==> config.mk <==
export PLATFORM = ihp-sg13g2
export DESIGN_NAME = muldiv_sequencer
export DESIGN_NICKNAME = d
export VERILOG_FILES = /design/src/rtl/muldiv_pkg.sv /design/src/rtl/muldiv_step.sv /design/src/rtl/muldiv_sequencer.sv
export SDC_FILE = /design/constraint.sdc
export NUM_CORES = 1
export LEC_CHECK = 0
export BUFFER_PORTS_ARGS = -buffer_cell sg13g2_buf_2
export CORE_UTILIZATION = 55
export CTS_CLUSTER_DIAMETER = 120
export CTS_CLUSTER_SIZE = 7
export DETAILED_ROUTE_END_ITERATION = 10
export HOLD_SLACK_MARGIN = 0.1
export PLACE_DENSITY = 0.88
export SYNTH_ARGS = -nofsm -noshare
export SYNTH_HDL_FRONTEND = slang
export SYNTH_HIERARCHICAL = 1
export SYNTH_SLANG_ARGS = --single-unit
==> constraint.sdc <==
create_clock -name clk -period 3.12 [get_ports clk]
set_clock_uncertainty 0.15 [all_clocks]
set_input_delay 0.312 -clock clk [delete_from_list [all_inputs] [get_ports clk]]
set_output_delay 0.312 -clock clk [all_outputs]
set_load 0.01 [all_outputs]
==> src/rtl/muldiv_pkg.sv <==
// Shared op/read codes, FSM state type and default width for the multiply/divide unit.
// Also imported by the ALU control block to decode mult/div/mfhi/mflo.
package muldiv_pkg;

  localparam int MULDIV_WIDTH = 32;

  localparam logic [3:0] OP_MULT = 4'b1010;
  localparam logic [3:0] OP_DIV  = 4'b1111;
  localparam logic [3:0] OP_MFHI = 4'b0101;
  localparam logic [3:0] OP_MFLO = 4'b0111;

  typedef enum logic [2:0] {
    ST_IDLE,
    ST_MUL,
    ST_DIV,
    ST_FIX,
    ST_DONE
  } muldiv_state_t;

endpackage

==> src/rtl/muldiv_step.sv <==
// One iteration of the mul/div datapath: shift-add (mul) or trial-subtract/restore (div).
// Latency: purely combinational, zero cycles.
// Backpressure: none; the sequencer decides when the result is registered.
module muldiv_step
  import muldiv_pkg::*;
#(
  parameter int WIDTH = MULDIV_WIDTH
) (
  input  logic                 div_mode,
  input  logic [2*WIDTH-1:0]   acc,
  input  logic [WIDTH-1:0]     opnd,
  output logic [2*WIDTH-1:0]   acc_next
);

  logic [WIDTH:0] sum;
  logic [WIDTH:0] trial;

  always_comb begin
    sum      = {1'b0, acc[2*WIDTH-1:WIDTH]} + (acc[0] ? {1'b0, opnd} : {(WIDTH+1){1'b0}});
    // Partial remainder after the left shift is acc[2W-1:W-1]; borrow in the top bit means restore.
    trial    = acc[2*WIDTH-1:WIDTH-1] - {1'b0, opnd};
    acc_next = '0;
    if (div_mode) begin
      if (!trial[WIDTH]) begin
        acc_next = {trial[WIDTH-1:0], acc[WIDTH-2:0], 1'b1};
      end else begin
        acc_next = {acc[2*WIDTH-2:0], 1'b0};
      end
    end else begin
      acc_next = {sum, acc[WIDTH-1:1]};
    end
  end

endmodule

==> src/rtl/muldiv_sequencer.sv <==
// Multi-cycle mult/div unit with HI/LO; MULDIV_SIGNED_EN selects two's complement operands.
// Latency: done pulses WIDTH+2 cycles after acceptance (1 cycle for divide by zero).
// Backpressure: stall = busy & (rd_en | start); start while busy is dropped and must be held.
module muldiv_sequencer
  import muldiv_pkg::*;
#(
  parameter int WIDTH = MULDIV_WIDTH
) (
  input  logic             clk,
  input  logic             reset_n,
  input  logic             start,
  input  logic [3:0]       op,
  input  logic [WIDTH-1:0] src_a,
  input  logic [WIDTH-1:0] src_b,
  input  logic             rd_en,
  input  logic [3:0]       rd_sel,
  output logic [WIDTH-1:0] rd_data,
  output logic             busy,
  output logic             stall,
  output logic             done,
  output logic [WIDTH-1:0] hi,
  output logic [WIDTH-1:0] lo
);

  localparam int CW = (WIDTH > 1) ? $clog2(WIDTH) : 1;
  localparam logic [CW-1:0] LAST = CW'(WIDTH - 1);

  muldiv_state_t          state;
  logic [CW-1:0]          cnt;
  logic [2*WIDTH-1:0]     acc;
  logic [2*WIDTH-1:0]     acc_step;
  logic [2*WIDTH-1:0]     prod_fix;
  logic [WIDTH-1:0]       opnd;
  logic [WIDTH-1:0]       mag_a;
  logic [WIDTH-1:0]       mag_b;
  logic [WIDTH-1:0]       q_fix;
  logic [WIDTH-1:0]       r_fix;
  logic                   in_neg_a;
  logic                   in_neg_b;
  logic                   neg_a;
  logic                   neg_b;
  logic                   is_div;

  muldiv_step #(.WIDTH(WIDTH)) u_step (
    .div_mode (state == ST_DIV),
    .acc      (acc),
    .opnd     (opnd),
    .acc_next (acc_step)
  );

  always_comb begin
`ifdef MULDIV_SIGNED_EN
    in_neg_a = src_a[WIDTH-1];
    in_neg_b = src_b[WIDTH-1];
`else
    in_neg_a = 1'b0;
    in_neg_b = 1'b0;
`endif
    mag_a    = in_neg_a ? -src_a : src_a;
    mag_b    = in_neg_b ? -src_b : src_b;
    // Remainder follows the dividend's sign; quotient and product follow the sign XOR.
    prod_fix = (neg_a ^ neg_b) ? -acc : acc;
    q_fix    = (neg_a ^ neg_b) ? -acc[WIDTH-1:0] : acc[WIDTH-1:0];
    r_fix    = neg_a ? -acc[2*WIDTH-1:WIDTH] : acc[2*WIDTH-1:WIDTH];
  end

  always_comb begin
    rd_data = '0;
    if (rd_sel == OP_MFHI) begin
      rd_data = hi;
    end else if (rd_sel == OP_MFLO) begin
      rd_data = lo;
    end
  end

  assign stall = busy & (rd_en | start);

  always_ff @(posedge clk or negedge reset_n) begin
    if (!reset_n) begin
      state  <= ST_IDLE;
      cnt    <= '0;
      acc    <= '0;
      opnd   <= '0;
      neg_a  <= 1'b0;
      neg_b  <= 1'b0;
      is_div <= 1'b0;
      hi     <= '0;
      lo     <= '0;
      busy   <= 1'b0;
      done   <= 1'b0;
    end else begin
      case (state)
        ST_IDLE: begin
          if (start && op == OP_MULT) begin
            state  <= ST_MUL;
            busy   <= 1'b1;
            cnt    <= '0;
            acc    <= {{WIDTH{1'b0}}, mag_b};
            opnd   <= mag_a;
            neg_a  <= in_neg_a;
            neg_b  <= in_neg_b;
            is_div <= 1'b0;
          end else if (start && op == OP_DIV) begin
            busy <= 1'b1;
            if (src_b == '0) begin
              state <= ST_DONE;
              done  <= 1'b1;
              hi    <= src_a;
              lo    <= '1;
            end else begin
              state  <= ST_DIV;
              cnt    <= '0;
              acc    <= {{WIDTH{1'b0}}, mag_a};
              opnd   <= mag_b;
              neg_a  <= in_neg_a;
              neg_b  <= in_neg_b;
              is_div <= 1'b1;
            end
          end
        end
        ST_MUL, ST_DIV: begin
          acc <= acc_step;
          cnt <= cnt + 1'b1;
          if (cnt == LAST) begin
            state <= ST_FIX;
          end
        end
        ST_FIX: begin
          state <= ST_DONE;
          done  <= 1'b1;
          if (is_div) begin
            hi <= r_fix;
            lo <= q_fix;
          end else begin
            hi <= prod_fix[2*WIDTH-1:WIDTH];
            lo <= prod_fix[WIDTH-1:0];
          end
        end
        ST_DONE: begin
          state <= ST_IDLE;
          done  <= 1'b0;
          busy  <= 1'b0;
        end
        default: begin
          state <= ST_IDLE;
          done  <= 1'b0;
          busy  <= 1'b0;
        end
      endcase
    end
  end

endmodule

==> summary.txt, run 1 <==
Status
  • Run status: complete, but fails checks
  • Violations in the final reports: fanout limit

STA
  • Final count of pins violating max slew: 0
  • Time the final worst path needs with I/O delays and setup: 3020 ps
  • Setup tns final: 0 ps
  • Peak Freq: 332 MHz
  • Pin slew with the least headroom to its limit: 637 ps
  • Max-fanout violation count: 1
  • Final worst path period share: 0.967
  • Count of final setup violators: 0
  • Final Hold Vio Count: 0
  • Remaining max-slew budget at the tightest pin: 0.746

Synthesis
  • Synthesized area per cell: 13.6 um^2
  • Proportion of synthesized chip area in sequential cells: 0.343
  • Distinct cell type count of the synthesized netlist: 34
  • FF+latch count, synth: 170
  • Syn Inst Count: 1784
  • Mapped Area: 24300 um^2
  • Count of warnings emitted by yosys: 4
  • Net count after synthesis: 1860

Global routing
  • Global route overflow: 0
  • Pin count of the biggest net entering global routing: 17
  • Initial antenna violation count: 0
  • GRT Resource Usage Total: 0.144
  • Via count of the first global-routing pass: 14100
  • Global-route wire length before repair: 103000 um

Run
  • Max-Cap Viols: 0

Drt
  • Via-to-Cell Ratio: 7.27
  • Vias after detailed routing: 15600
  • Sum of routed wire segments on Metal2: 31100 um
  • Starting DRT DRC Count: 1771
  • Total DRC errors in the routed layout: 0
  • Detailed-router iteration count before antenna repair: 5
  • Detailed-route wire length: 68100 um
  • Final routed wire length divided by cell count: 31.8 um
  • Sum of Metal4 wire segment lengths after detailed routing: 10200 um
  • Metal3 WL post-DR: 26600 um
  • Post-detailed-route count of antenna-violating nets: 0

Floorplan
  • Core Region: 43600 um^2
  • Die width: 245 um
  • Core Rows: 55
  • Boundary pin count: 175
  • Taps Inserted: 0
  • Effective utilization at floorplan: 0.557
  • Full die area: 60100 um^2
  • Vertical die dimension: 245 um

Finish
  • Most common cell after layout, fill and taps aside: inv_1
  • Ratio of cells with drive above 1 in the final layout: 0.121
  • Final net count: 2210
  • Design Area, Final: 28600 um^2
  • Diode count: 0
  • Synth-to-Final Area Change: 17.8%
  • Most frequent cells in the layout: 239 x inv_1, 211 x o21ai_1, 199 x buf_1

Worst setup path
  • Required time reported for the critical path endpoint: 3220 ps
  • Crit path capture type: register
  • Delay of the slowest critical-path stage: 250 ps
  • Critical path startpoint category: register
  • Setup Crit Path Kind: register to register
  • Kind of cell with the highest combined delay on the critical path: simple AND/OR/NAND/NOR gates
  • Critical path cell sequence: buf_1 > and3_1 > a221oi_1 > buf_2 > nor3_1 > a221oi_1 > o21ai_1 > buf_2 > buf_1 > a21o_1 > a221oi_1 > nor4_1 > nor4_2 > a21oi_1 > nor3_2 > nand3b_1 > nand4_1 > mux2_1 > nand2_1 > o21ai_1
  • Cell repeated most along the worst path: a221oi_1
  • Arrival time at the worst endpoint: 3120 ps
  • Crit path max fanout: 6
  • Cell type of the slowest stage on the worst timing path: a221oi_1
  • Buf/Inv on CP: 4
  • Flop-to-flop setup slack: 100 ps

CTS
  • CTS clock-pin slew for the worst setup and hold paths: 30 ps
  • Clock root buffer: buf_8
  • Clock latency at the later pin of the worst-skew pair: 380 ps
  • Clock tree from TritonCTS: done
  • Total number of clock tree sinks: 170
  • CTS Buf Count: 49
  • CTS Buffer Depth: 3
  • Number of H-tree levels: 5

Worst hold path
  • Hold WC Path Type: register to register

Placement
  • Placer's final routability congestion estimate: 0.615
  • Number of port buffers: 174
  • Instance area after placement: 25900 um^2
  • Post-DP HPWL: 45800 um

Power
  • Worst ir drop on vdd: 8700 uV
  • P_leak: 1190 nW
  • Areal power density over the cells: 556 nW/um^2
==> final cells by class <==
class | count | area (um^2)
Clock buffer | 49 | 1500
Clock inverter | 10 | 54.4
Fill cell | 1907 | 15000
Inverter | 230 | 1250
Multi-Input combinational cell | 1227 | 13200
Sequential cell | 170 | 8330
Timing Repair Buffer | 456 | 4280
==> path summary, 6_finish.rpt <==
| check | from | end | depth (start not counted) |
|---|---|---|---|
| worst max-delay path | acc[32] | acc[63] | 20 |
| worst min-delay path | state[2] | done | 1 |
| worst max register to register | acc[32] | acc[63] | 20 |
| worst min register to register | state[2] | done | 1 |
| max in group asynchronous | reset_n | acc[3] | 5 |
| min in group asynchronous | reset_n | lo[26] | 2 |
==> registers in the layout, indices dropped and copies added, names as in the netlist <==
| name | cells |
|---|---|
| acc | 64 |
| hi | 32 |
| state | 3 |
| busy | 1 |
| lo | 32 |
| done | 1 |
| cnt | 5 |
| opnd | 32 |
==> per-layer routing <==
layer	global-route usage	up-vias	share of wire
Metal4	0.0287	43	0.15
Metal5	0.000741	-	0.0038
Metal2	0.378	7253	0.46
Metal3	0.194	1480	0.39
Metal1	-	6795	-
==> Yosys cell counts <==
cell type	instances	area, um^2
nor3_2	1	16.3
and2_1	19	172
buf_2	18	163
mux2_1	133	2410
nor4_2	10	218
dfrbpq_1	170	8330
nand4_1	9	98.0
buf_1	115	835
a21o_2	1	14.5
nor2b_1	33	299
nand2_1	176	1280
nand2b_1	42	381
inv_1	230	1250
nor3_1	22	200
a21o_1	23	292
xnor2_1	79	1150
nand3_1	23	209
a21oi_1	96	871
a221oi_1	47	682
or3_1	1	12.7
buf_4	6	87.1
nor2_1	128	929
buf_16	1	45.4
nor2_2	1	10.9
buf_8	17	401
nand3b_1	4	50.8
nor4_1	10	109
o21ai_1	211	1910
or4_1	2	29.0
and4_1	2	29.0
xor2_1	43	624
or2_1	22	200
and3_1	8	102
a22oi_1	81	879
==> report_power, final <==
group / internal (mW) / switching, mW
clock: 1.53 / 0.828
sequential: 4.49 / 0.886
combinational: 3.58 / 4.60
total: 9.60 / 6.31
==> cells by family (layout without fill, tap and decap cells) <==
family / after synthesis / in the layout / share of synthesized area
compound gates: 459 / 459 / 0.192
mux: 133 / 133 / 0.0993
simple gates: 513 / 513 / 0.179
flops: 170 / 170 / 0.343
xor+xnor: 122 / 122 / 0.0729
buf+inv: 387 / 745 / 0.115
==> per-stage QoR <==
| step | setup slack, ps | hold WS, ps | std cells | utilization | power (mW) |
|---|---|---|---|---|---|
| 6_report | 105 | 129 | 2142 | 0.656 | 15.9 |
| 5_1_grt | -70.4 | 151 | 2142 | 0.656 | 16.7 |
| 4_1_cts | 1.43 | 135 | 2134 | 0.654 | 15.4 |
| 3_5_place_dp | 90.3 | 122 | 2011 | 0.595 | 12.9 |
| 3_3_place_gp | 234 | 113 | 2011 | 0.595 | 12.5 |
| 2_1_floorplan | 571 | 122 | 1784 | - | 11.1 |
==> repair_timing <==
action / CTS / global route
hold buffers: 64 / 0
hold endpoints to repair: 64 / 0
gates resized for setup: 0 / 7
setup endpoints to repair: 0 / 31
setup buffers: 0 / 8
No activity file was read; power rests on OpenSTA's default activity.
==> run 2: changes to the inputs <==
--- a/config.mk
+++ b/config.mk
@@ -7,6 +7,7 @@
 export LEC_CHECK = 0
 export BUFFER_PORTS_ARGS = -buffer_cell sg13g2_buf_2
 export CORE_UTILIZATION = 55
+export CTS_BUF_LIST = sg13g2_buf_2
 export CTS_CLUSTER_DIAMETER = 120
 export CTS_CLUSTER_SIZE = 7
 export DETAILED_ROUTE_END_ITERATION = 10
==> run 2 against run 1 <==
Against the previous run:
- the flow still finishes with violations (fanout limit)
- first-iteration DRC count down 16%
- fmax grew 0.74%
- largest power group unchanged
- non-clock buffer count up 1
- sequential share of layout area is 1.1 points higher
- highest routed layer unchanged
- sequential power fell by 1%
- global-route usage decreased by 0.93 points
- hold slack gained 23 ps
- clock power fell by 60%
==> summary.txt, run 2 (synthesis results as in run 1) <==
Global routing
  • Via count of the first global-routing pass: 13700 (-2.4%)
  • Global-route wire length before repair: 96900 um (-5.9%)
  • Initial antenna violation count: 0 (unchanged)
  • GRT Resource Usage Total: 0.135 (-0.00931)
  • Global route overflow: 0 (unchanged)
  • Pin count of the biggest net entering global routing: 17 (unchanged)

Floorplan
  • Full die area: 60100 um^2 (unchanged)
  • Vertical die dimension: 245 um (unchanged)
  • Core Rows: 55 (unchanged)
  • Taps Inserted: 0 (unchanged)
  • Core Region: 43600 um^2 (unchanged)
  • Effective utilization at floorplan: 0.557 (unchanged)
  • Boundary pin count: 175 (unchanged)
  • Die width: 245 um (unchanged)

STA
  • Max-fanout violation count: 1 (unchanged)
  • Peak Freq: 334 MHz (+0.74%)
  • Remaining max-slew budget at the tightest pin: 0.744 (-0.00158)
  • Setup tns final: 0 ps (unchanged)
  • Hold WS: 152 ps (+23.0 ps)
  • Count of final setup violators: 0 (unchanged)
  • Time the final worst path needs with I/O delays and setup: 2990 ps (-22.1 ps)
  • Pin slew with the least headroom to its limit: 641 ps (+3.97 ps)
  • Worst-case setup margin in the final layout: 127 ps (+22.1 ps)
  • Final Hold Vio Count: 0 (unchanged)
  • Final worst path period share: 0.959 (-0.00707)
  • Final count of pins violating max slew: 0 (unchanged)

Finish
  • Core occupancy in the finished layout: 0.632 (-0.0240)
  • Final Instance Count excl. Fillers: 2143 (+0.047%)
  • Final net count: 2211 (+0.045%)
  • Register with the highest flop count: acc
  • Diode count: 0 (unchanged)
  • Synth-to-Final Area Change: 13.5%
  • Number of flip-flops in the largest register: 64 (unchanged)
  • Ratio of cells with drive above 1 in the final layout: 0.120 (-0.000990)
  • Design Area, Final: 27600 um^2 (-3.7%)
  • Most common cell after layout, fill and taps aside: inv_1
  • Most frequent cells in the layout: 240 x inv_1, 236 x buf_2, 211 x o21ai_1
  • Total of fill cells in the finished design: 2091 (+9.6%)

Drt
  • Post-detailed-route count of antenna-violating nets: 0 (unchanged)
  • Sum of routed wire segments on Metal2: 30100 um (-3.3%)
  • Detailed-route wire length: 63600 um (-6.6%)
  • Vias after detailed routing: 14800 (-4.9%)
  • Starting DRT DRC Count: 1480 (-16%)
  • Total DRC errors in the routed layout: 0 (unchanged)
  • Top routing layer in use: Metal5
  • Metal3 WL post-DR: 25400 um (-4.5%)
  • Via-to-Cell Ratio: 6.91 (-5.0%)
  • Sum of Metal4 wire segment lengths after detailed routing: 8130 um (-20%)
  • Detailed-router iteration count before antenna repair: 5 (unchanged)
  • Final routed wire length divided by cell count: 29.7 um (-6.7%)

Worst setup path
  • Delay of the slowest critical-path stage: 240 ps (about the same)
  • Flop-to-flop setup slack: 130 ps (+20 ps)
  • Arrival time at the worst endpoint: 3190 ps (+70 ps)
  • Crit path capture type: register
  • Crit path max fanout: 6 (unchanged)
  • Critical path startpoint category: register
  • Cell type of the slowest stage on the worst timing path: a221oi_1
  • Required time reported for the critical path endpoint: 3320 ps (+100 ps)
  • Buf/Inv on CP: 3 (-1)
  • Critical path cell sequence: buf_1 > and3_1 > a221oi_1 > o21ai_1 > a221oi_1 > o21ai_1 > buf_4 > buf_1 > a21o_2 > a221oi_1 > nor4_1 > nor4_2 > a21oi_1 > nor3_2 > nand3b_1 > nand4_1 > mux2_1 > nand2_1 > o21ai_1
  • Setup Crit Path Kind: register to register
  • Kind of cell with the highest combined delay on the critical path: compound AO/OA/AOI/OAI gates

Placement
  • Placement Setup Slack: 90.3 ps (unchanged)
  • Placer's final routability congestion estimate: 0.615 (unchanged)
  • Post-DP HPWL: 45800 um (unchanged)
  • Number of placed instances, taps included: 2011 (unchanged)
  • Number of port buffers: 174 (unchanged)
  • Instance area after placement: 25900 um^2 (unchanged)

Status
  • Run status: complete, but fails checks
  • Violations in the final reports: fanout limit

CTS
  • Clock latency at the later pin of the worst-skew pair: 490 ps (+110 ps)
  • Clock root buffer: buf_2
  • CTS Buffer Depth: 3 (unchanged)
  • Total number of clock tree sinks: 170 (unchanged)
  • Number of H-tree levels: 5 (unchanged)
  • Clock tree from TritonCTS: done
  • CTS clock-pin slew for the worst setup and hold paths: 90 ps (+60 ps)
  • CTS Buf Count: 49 (unchanged)

Power
  • Post-layout total power: 14.2 mW (-11%)
  • P_leak: 1200 nW (+0.94%)
  • Worst ir drop on vdd: 9440 uV (+8.5%)
  • Areal power density over the cells: 516 nW/um^2 (-7.1%)

Run
  • Max-Cap Viols: 0 (unchanged)

Worst hold path
  • Hold WC Path Type: primary input to register
==> run 2: changes by cell type in the layout (fill, tap and decap cells not counted), sizes merged <==
cell,before,now
dlygate4sd3,64,66
buf,441,440
==> run 2: final timing paths <==
path | from | endpoint | cells past startpoint
max in group asynchronous | reset_n | acc[4] | 6
min | op[0] | cnt[0] | 6
min reg2reg | state[2] | done | 1
max reg2reg | acc[32] | acc[63] | 19
max | acc[32] | acc[63] | 19
min in group asynchronous | reset_n | lo[26] | 3
==> run 2: layout make-up <==
| cell class | count | area [um^2] | area share |
|---|---|---|---|
| clock buffers | 49 | 445 | 0.0161 |
| repair buffers | 457 | 4310 | 0.156 |
| clock inverters | 10 | 54.4 | 0.00197 |
| multi-input cells | 1227 | 13200 | 0.478 |
| inverters | 230 | 1250 | 0.0454 |
| flip-flops and latches | 170 | 8340 | 0.302 |
==> run 2: repair_timing <==
item	in CTS	in global routing
setup endpoints to repair	0	31
setup buffers	0	7
hold endpoints to repair	85	0
resized for setup	0	6
hold buffers	66	0
==> run 2: layer usage <==
| metal | track usage | up-vias |
|---|---|---|
| Metal4 | 0.0244 | 13 |
| Metal1 | - | 6788 |
| Metal5 | 0 | - |
| Metal3 | 0.187 | 1072 |
| Metal2 | 0.350 | 6933 |
==> run 2: power breakdown <==
group,internal [mW],switching (mW)
clock,0.322,0.612
combinational,3.58,4.41
sequential,4.46,0.857
total,8.36,5.88
==> run 2: worst register-to-register path: stages, from the launching register on <==
cell      delay (ps)
dfrbpq_1         230
buf_1            160
and3_1           150
a221oi_1         160
o21ai_1          120
a221oi_1         210
o21ai_1          100
buf_4             90
buf_1             70
a21o_2           150
a221oi_1         240
nor4_1           120
nor4_2           220
a21oi_1           90
nor3_2           150
nand3b_1         110
nand4_1          120
mux2_1           140
nand2_1           40
o21ai_1           60
==> run 3: changes to the inputs <==
--- a/config.mk
+++ b/config.mk
@@ -12,7 +12,7 @@
 export CTS_CLUSTER_SIZE = 7
 export DETAILED_ROUTE_END_ITERATION = 10
 export HOLD_SLACK_MARGIN = 0.1
-export PLACE_DENSITY = 0.88
+export PLACE_DENSITY = 0.91
 export SYNTH_ARGS = -nofsm -noshare
 export SYNTH_HDL_FRONTEND = slang
 export SYNTH_HIERARCHICAL = 1
==> constraint.sdc (replaced) <==
create_clock -name clk -period 2.5 [get_ports clk]
set_clock_uncertainty 0.15 [all_clocks]
set_input_delay 0.25 -clock clk [delete_from_list [all_inputs] [get_ports clk]]
set_output_delay 0.25 -clock clk [all_outputs]
set_load 0.01 [all_outputs]
==> run 3 against run 2 <==
Against the previous run:
- the flow finishes with violations (fanout limit, setup timing)
- sequential cell count unchanged
- final area increased by 6.1%
- non-clock buffer count increased by 154
- via count increased by 14%
- critical endpoint is now acc[32]
- largest cell class unchanged
==> summary.txt, run 3 (synthesis results as in run 1) <==
Power
  • Areal power density over the cells: 673 nW/um^2 (+30%)
  • Worst ir drop on vdd: 18600 uV (+97%)
  • P_leak: 1150 nW (-4.1%)
  • Post-layout total power: 19.7 mW (+38%)

CTS
  • CTS clock-pin slew for the worst setup and hold paths: 80 ps (about the same)
  • Clock root buffer: buf_2
  • Clock latency at the later pin of the worst-skew pair: 490 ps (about the same)
  • CTS Buf Count: 49 (unchanged)
  • Total number of clock tree sinks: 170 (unchanged)
  • Number of H-tree levels: 5 (unchanged)
  • Clock tree from TritonCTS: done
  • CTS Buffer Depth: 3 (unchanged)

Worst setup path
  • Cell repeated most along the worst path: o21ai_1
  • Delay of the slowest critical-path stage: 220 ps (-20 ps)
  • Critical Path Source: acc[32]
  • Critical path startpoint category: register
  • Arrival time at the worst endpoint: 3310 ps (+120 ps)
  • Critical path cell sequence: buf_8 > nand2b_1 > a221oi_1 > buf_2 > nor4_2 > o21ai_1 > nand4_1 > a221oi_1 > buf_2 > o21ai_1 > nand3_1 > nand3_1 > o21ai_1 > xnor2_1 > buf_8 > buf_2 > buf_16 > nand2_2 > xor2_1 > a21oi_1 > nand2_1 > o21ai_1
  • Crit path max fanout: 6 (unchanged)
  • Number of gates on the worst path with buffers counted: 22 (+3)
  • Crit path capture type: register
  • Flop-to-flop setup slack: -620 ps (-750 ps)
  • Worst Reg-to-Reg Cells: 22 (+3)
  • Cell type of the slowest stage on the worst timing path: dfrbpq_2
  • Kind of cell with the highest combined delay on the critical path: compound AO/OA/AOI/OAI gates
  • Critical path capture point: acc[32]
  • Buf/Inv on CP: 6 (+3)
  • Setup Crit Path Kind: register to register
  • Required time reported for the critical path endpoint: 2690 ps (-630 ps)
  • Launch instance of the worst register-to-register path: acc[32]
  • Capture point of the worst reg-to-reg path: acc[32]

STA
  • Pin slew with the least headroom to its limit: 454 ps (-187 ps)
  • Count of final setup violators: 33 (+33)
  • RSZ-0062 raised after global routing: true
  • Final worst path period share: 1.25 (+0.289)
  • Remaining max-slew budget at the tightest pin: 0.819 (+0.0745)
  • Setup tns final: -16600 ps (-16600 ps)
  • Time the final worst path needs with I/O delays and setup: 3120 ps (+128 ps)
  • Peak Freq: 320 MHz (-4.1%)
  • Max-fanout violation count: 1 (unchanged)
  • Final Hold Vio Count: 0 (unchanged)
  • Worst-case setup margin in the final layout: -621 ps (-748 ps)
  • Final count of pins violating max slew: 0 (unchanged)

Global routing
  • Pin count of the biggest net entering global routing: 17 (unchanged)
  • Via count of the first global-routing pass: 15200 (+10%)
  • Initial antenna violation count: 0 (unchanged)
  • Global-route wire length before repair: 112000 um (+16%)
  • Global route overflow: 0 (unchanged)
  • GRT Resource Usage Total: 0.158 (+0.0232)

Placement
  • Post-DP HPWL: 49300 um (+7.5%)
  • Instance area after placement: 26900 um^2 (+3.8%)
  • Placement Setup Slack: -256 ps (-346 ps)
  • Number of port buffers: 174 (unchanged)
  • Number of placed instances, taps included: 2134 (+6.1%)
  • Placer's final routability congestion estimate: 0.619 (+0.68%)

Worst hold path
  • Start point of the worst hold path: state[2]
  • Hold WC Path Type: register to register

Drt
  • Sum of routed wire segments on Metal2: 33400 um (+11%)
  • Sum of Metal4 wire segment lengths after detailed routing: 14500 um (+78%)
  • Post-detailed-route count of antenna-violating nets: 0 (unchanged)
  • Starting DRT DRC Count: 2161 (+46%)
  • Metal3 WL post-DR: 28000 um (+10%)
  • Final routed wire length divided by cell count: 33.2 um (+12%)
  • Detailed-route wire length: 76200 um (+20%)
  • Vias after detailed routing: 16800 (+14%)
  • Via-to-Cell Ratio: 7.33 (+6.1%)
  • Total DRC errors in the routed layout: 0 (unchanged)
  • Detailed-router iteration count before antenna repair: 7 (+2)

Finish
  • Ratio of cells with drive above 1 in the final layout: 0.150 (+0.0298)
  • Final Instance Count excl. Fillers: 2297 (+7.2%)
  • Most common cell after layout, fill and taps aside: buf_1
  • Most frequent cells in the layout: 314 x buf_1, 263 x buf_2, 240 x inv_1
  • Number of flip-flops in the largest register: 64 (unchanged)
  • Register with the highest flop count: acc
  • Synth-to-Final Area Change: 20.4%
  • Design Area, Final: 29300 um^2 (+6.1%)
  • Final net count: 2365 (+7.0%)
  • Diode count: 0 (unchanged)

Floorplan
  • Taps Inserted: 0 (unchanged)
  • Effective utilization at floorplan: 0.557 (unchanged)
  • Vertical die dimension: 245 um (unchanged)
  • Core Rows: 55 (unchanged)
  • Die width: 245 um (unchanged)
  • Full die area: 60100 um^2 (unchanged)
  • Boundary pin count: 175 (unchanged)
  • Core Region: 43600 um^2 (unchanged)

Status
  • Run status: complete, but fails checks
  • Violations in the final reports: fanout limit, setup timing

Run
  • Max-Cap Viols: 0 (unchanged)
==> run 3: worst reg2reg max path: stages, from the launching register on <==
cell and delay (ps):
dfrbpq_2 220, buf_8 80, nand2b_1 110, a221oi_1 210, buf_2 150, nor4_2 50
o21ai_1 140, nand4_1 160, a221oi_1 190, buf_2 140, o21ai_1 120, nand3_1 60
nand3_1 130, o21ai_1 150, xnor2_1 180, buf_8 150, buf_2 110, buf_16 80
nand2_2 50, xor2_1 100, a21oi_1 130, nand2_1 110, o21ai_1 60
==> run 3: how the worst min path moves through the flow <==
stage | endpoint | cells after the start
finish | done | 1
global placement | opnd[29] | 2
floorplan | opnd[11] | 2
detailed placement | busy | 1
global route | busy | 5
CTS | busy | 5
==> run 3: metal layers <==
layer | vias up | global-route usage | share of wire
Metal4 | 61 | 0.0510 | 0.19
Metal5 | - | 0 | 0.0032
Metal3 | 1886 | 0.201 | 0.37
Metal1 | 7095 | - | -
Metal2 | 7794 | 0.411 | 0.44
==> run 3: layout make-up <==
type                    count  area, um^2
inverters                 230        1250
clock buffers              49         445
repair buffers            611        5760
multi-input cells        1227       13400
flip-flops and latches    170        8350
fillers                  1838       14400
clock inverters            10        54.4
==> run 3: timing repair <==
item	4_1_cts	5_1_grt
hold endpoints to repair	98	0
setup buffers	21	17
hold buffers	69	0
pin swaps	22	16
endpoints found under the setup margin	33	33
gates resized for setup	61	17
==> run 3: through the flow <==
step,util,hold WS [ps]
floorplan,-,122
global placement,0.617,153
detailed placement,0.617,148
CTS,0.666,139
global route,0.671,157
finish,0.671,155
==> run 3: where the power goes <==
group	internal, mW	switching (mW)
sequential	5.57	1.08
clock	0.403	0.780
combinational	5.26	6.61
total	11.2	8.47
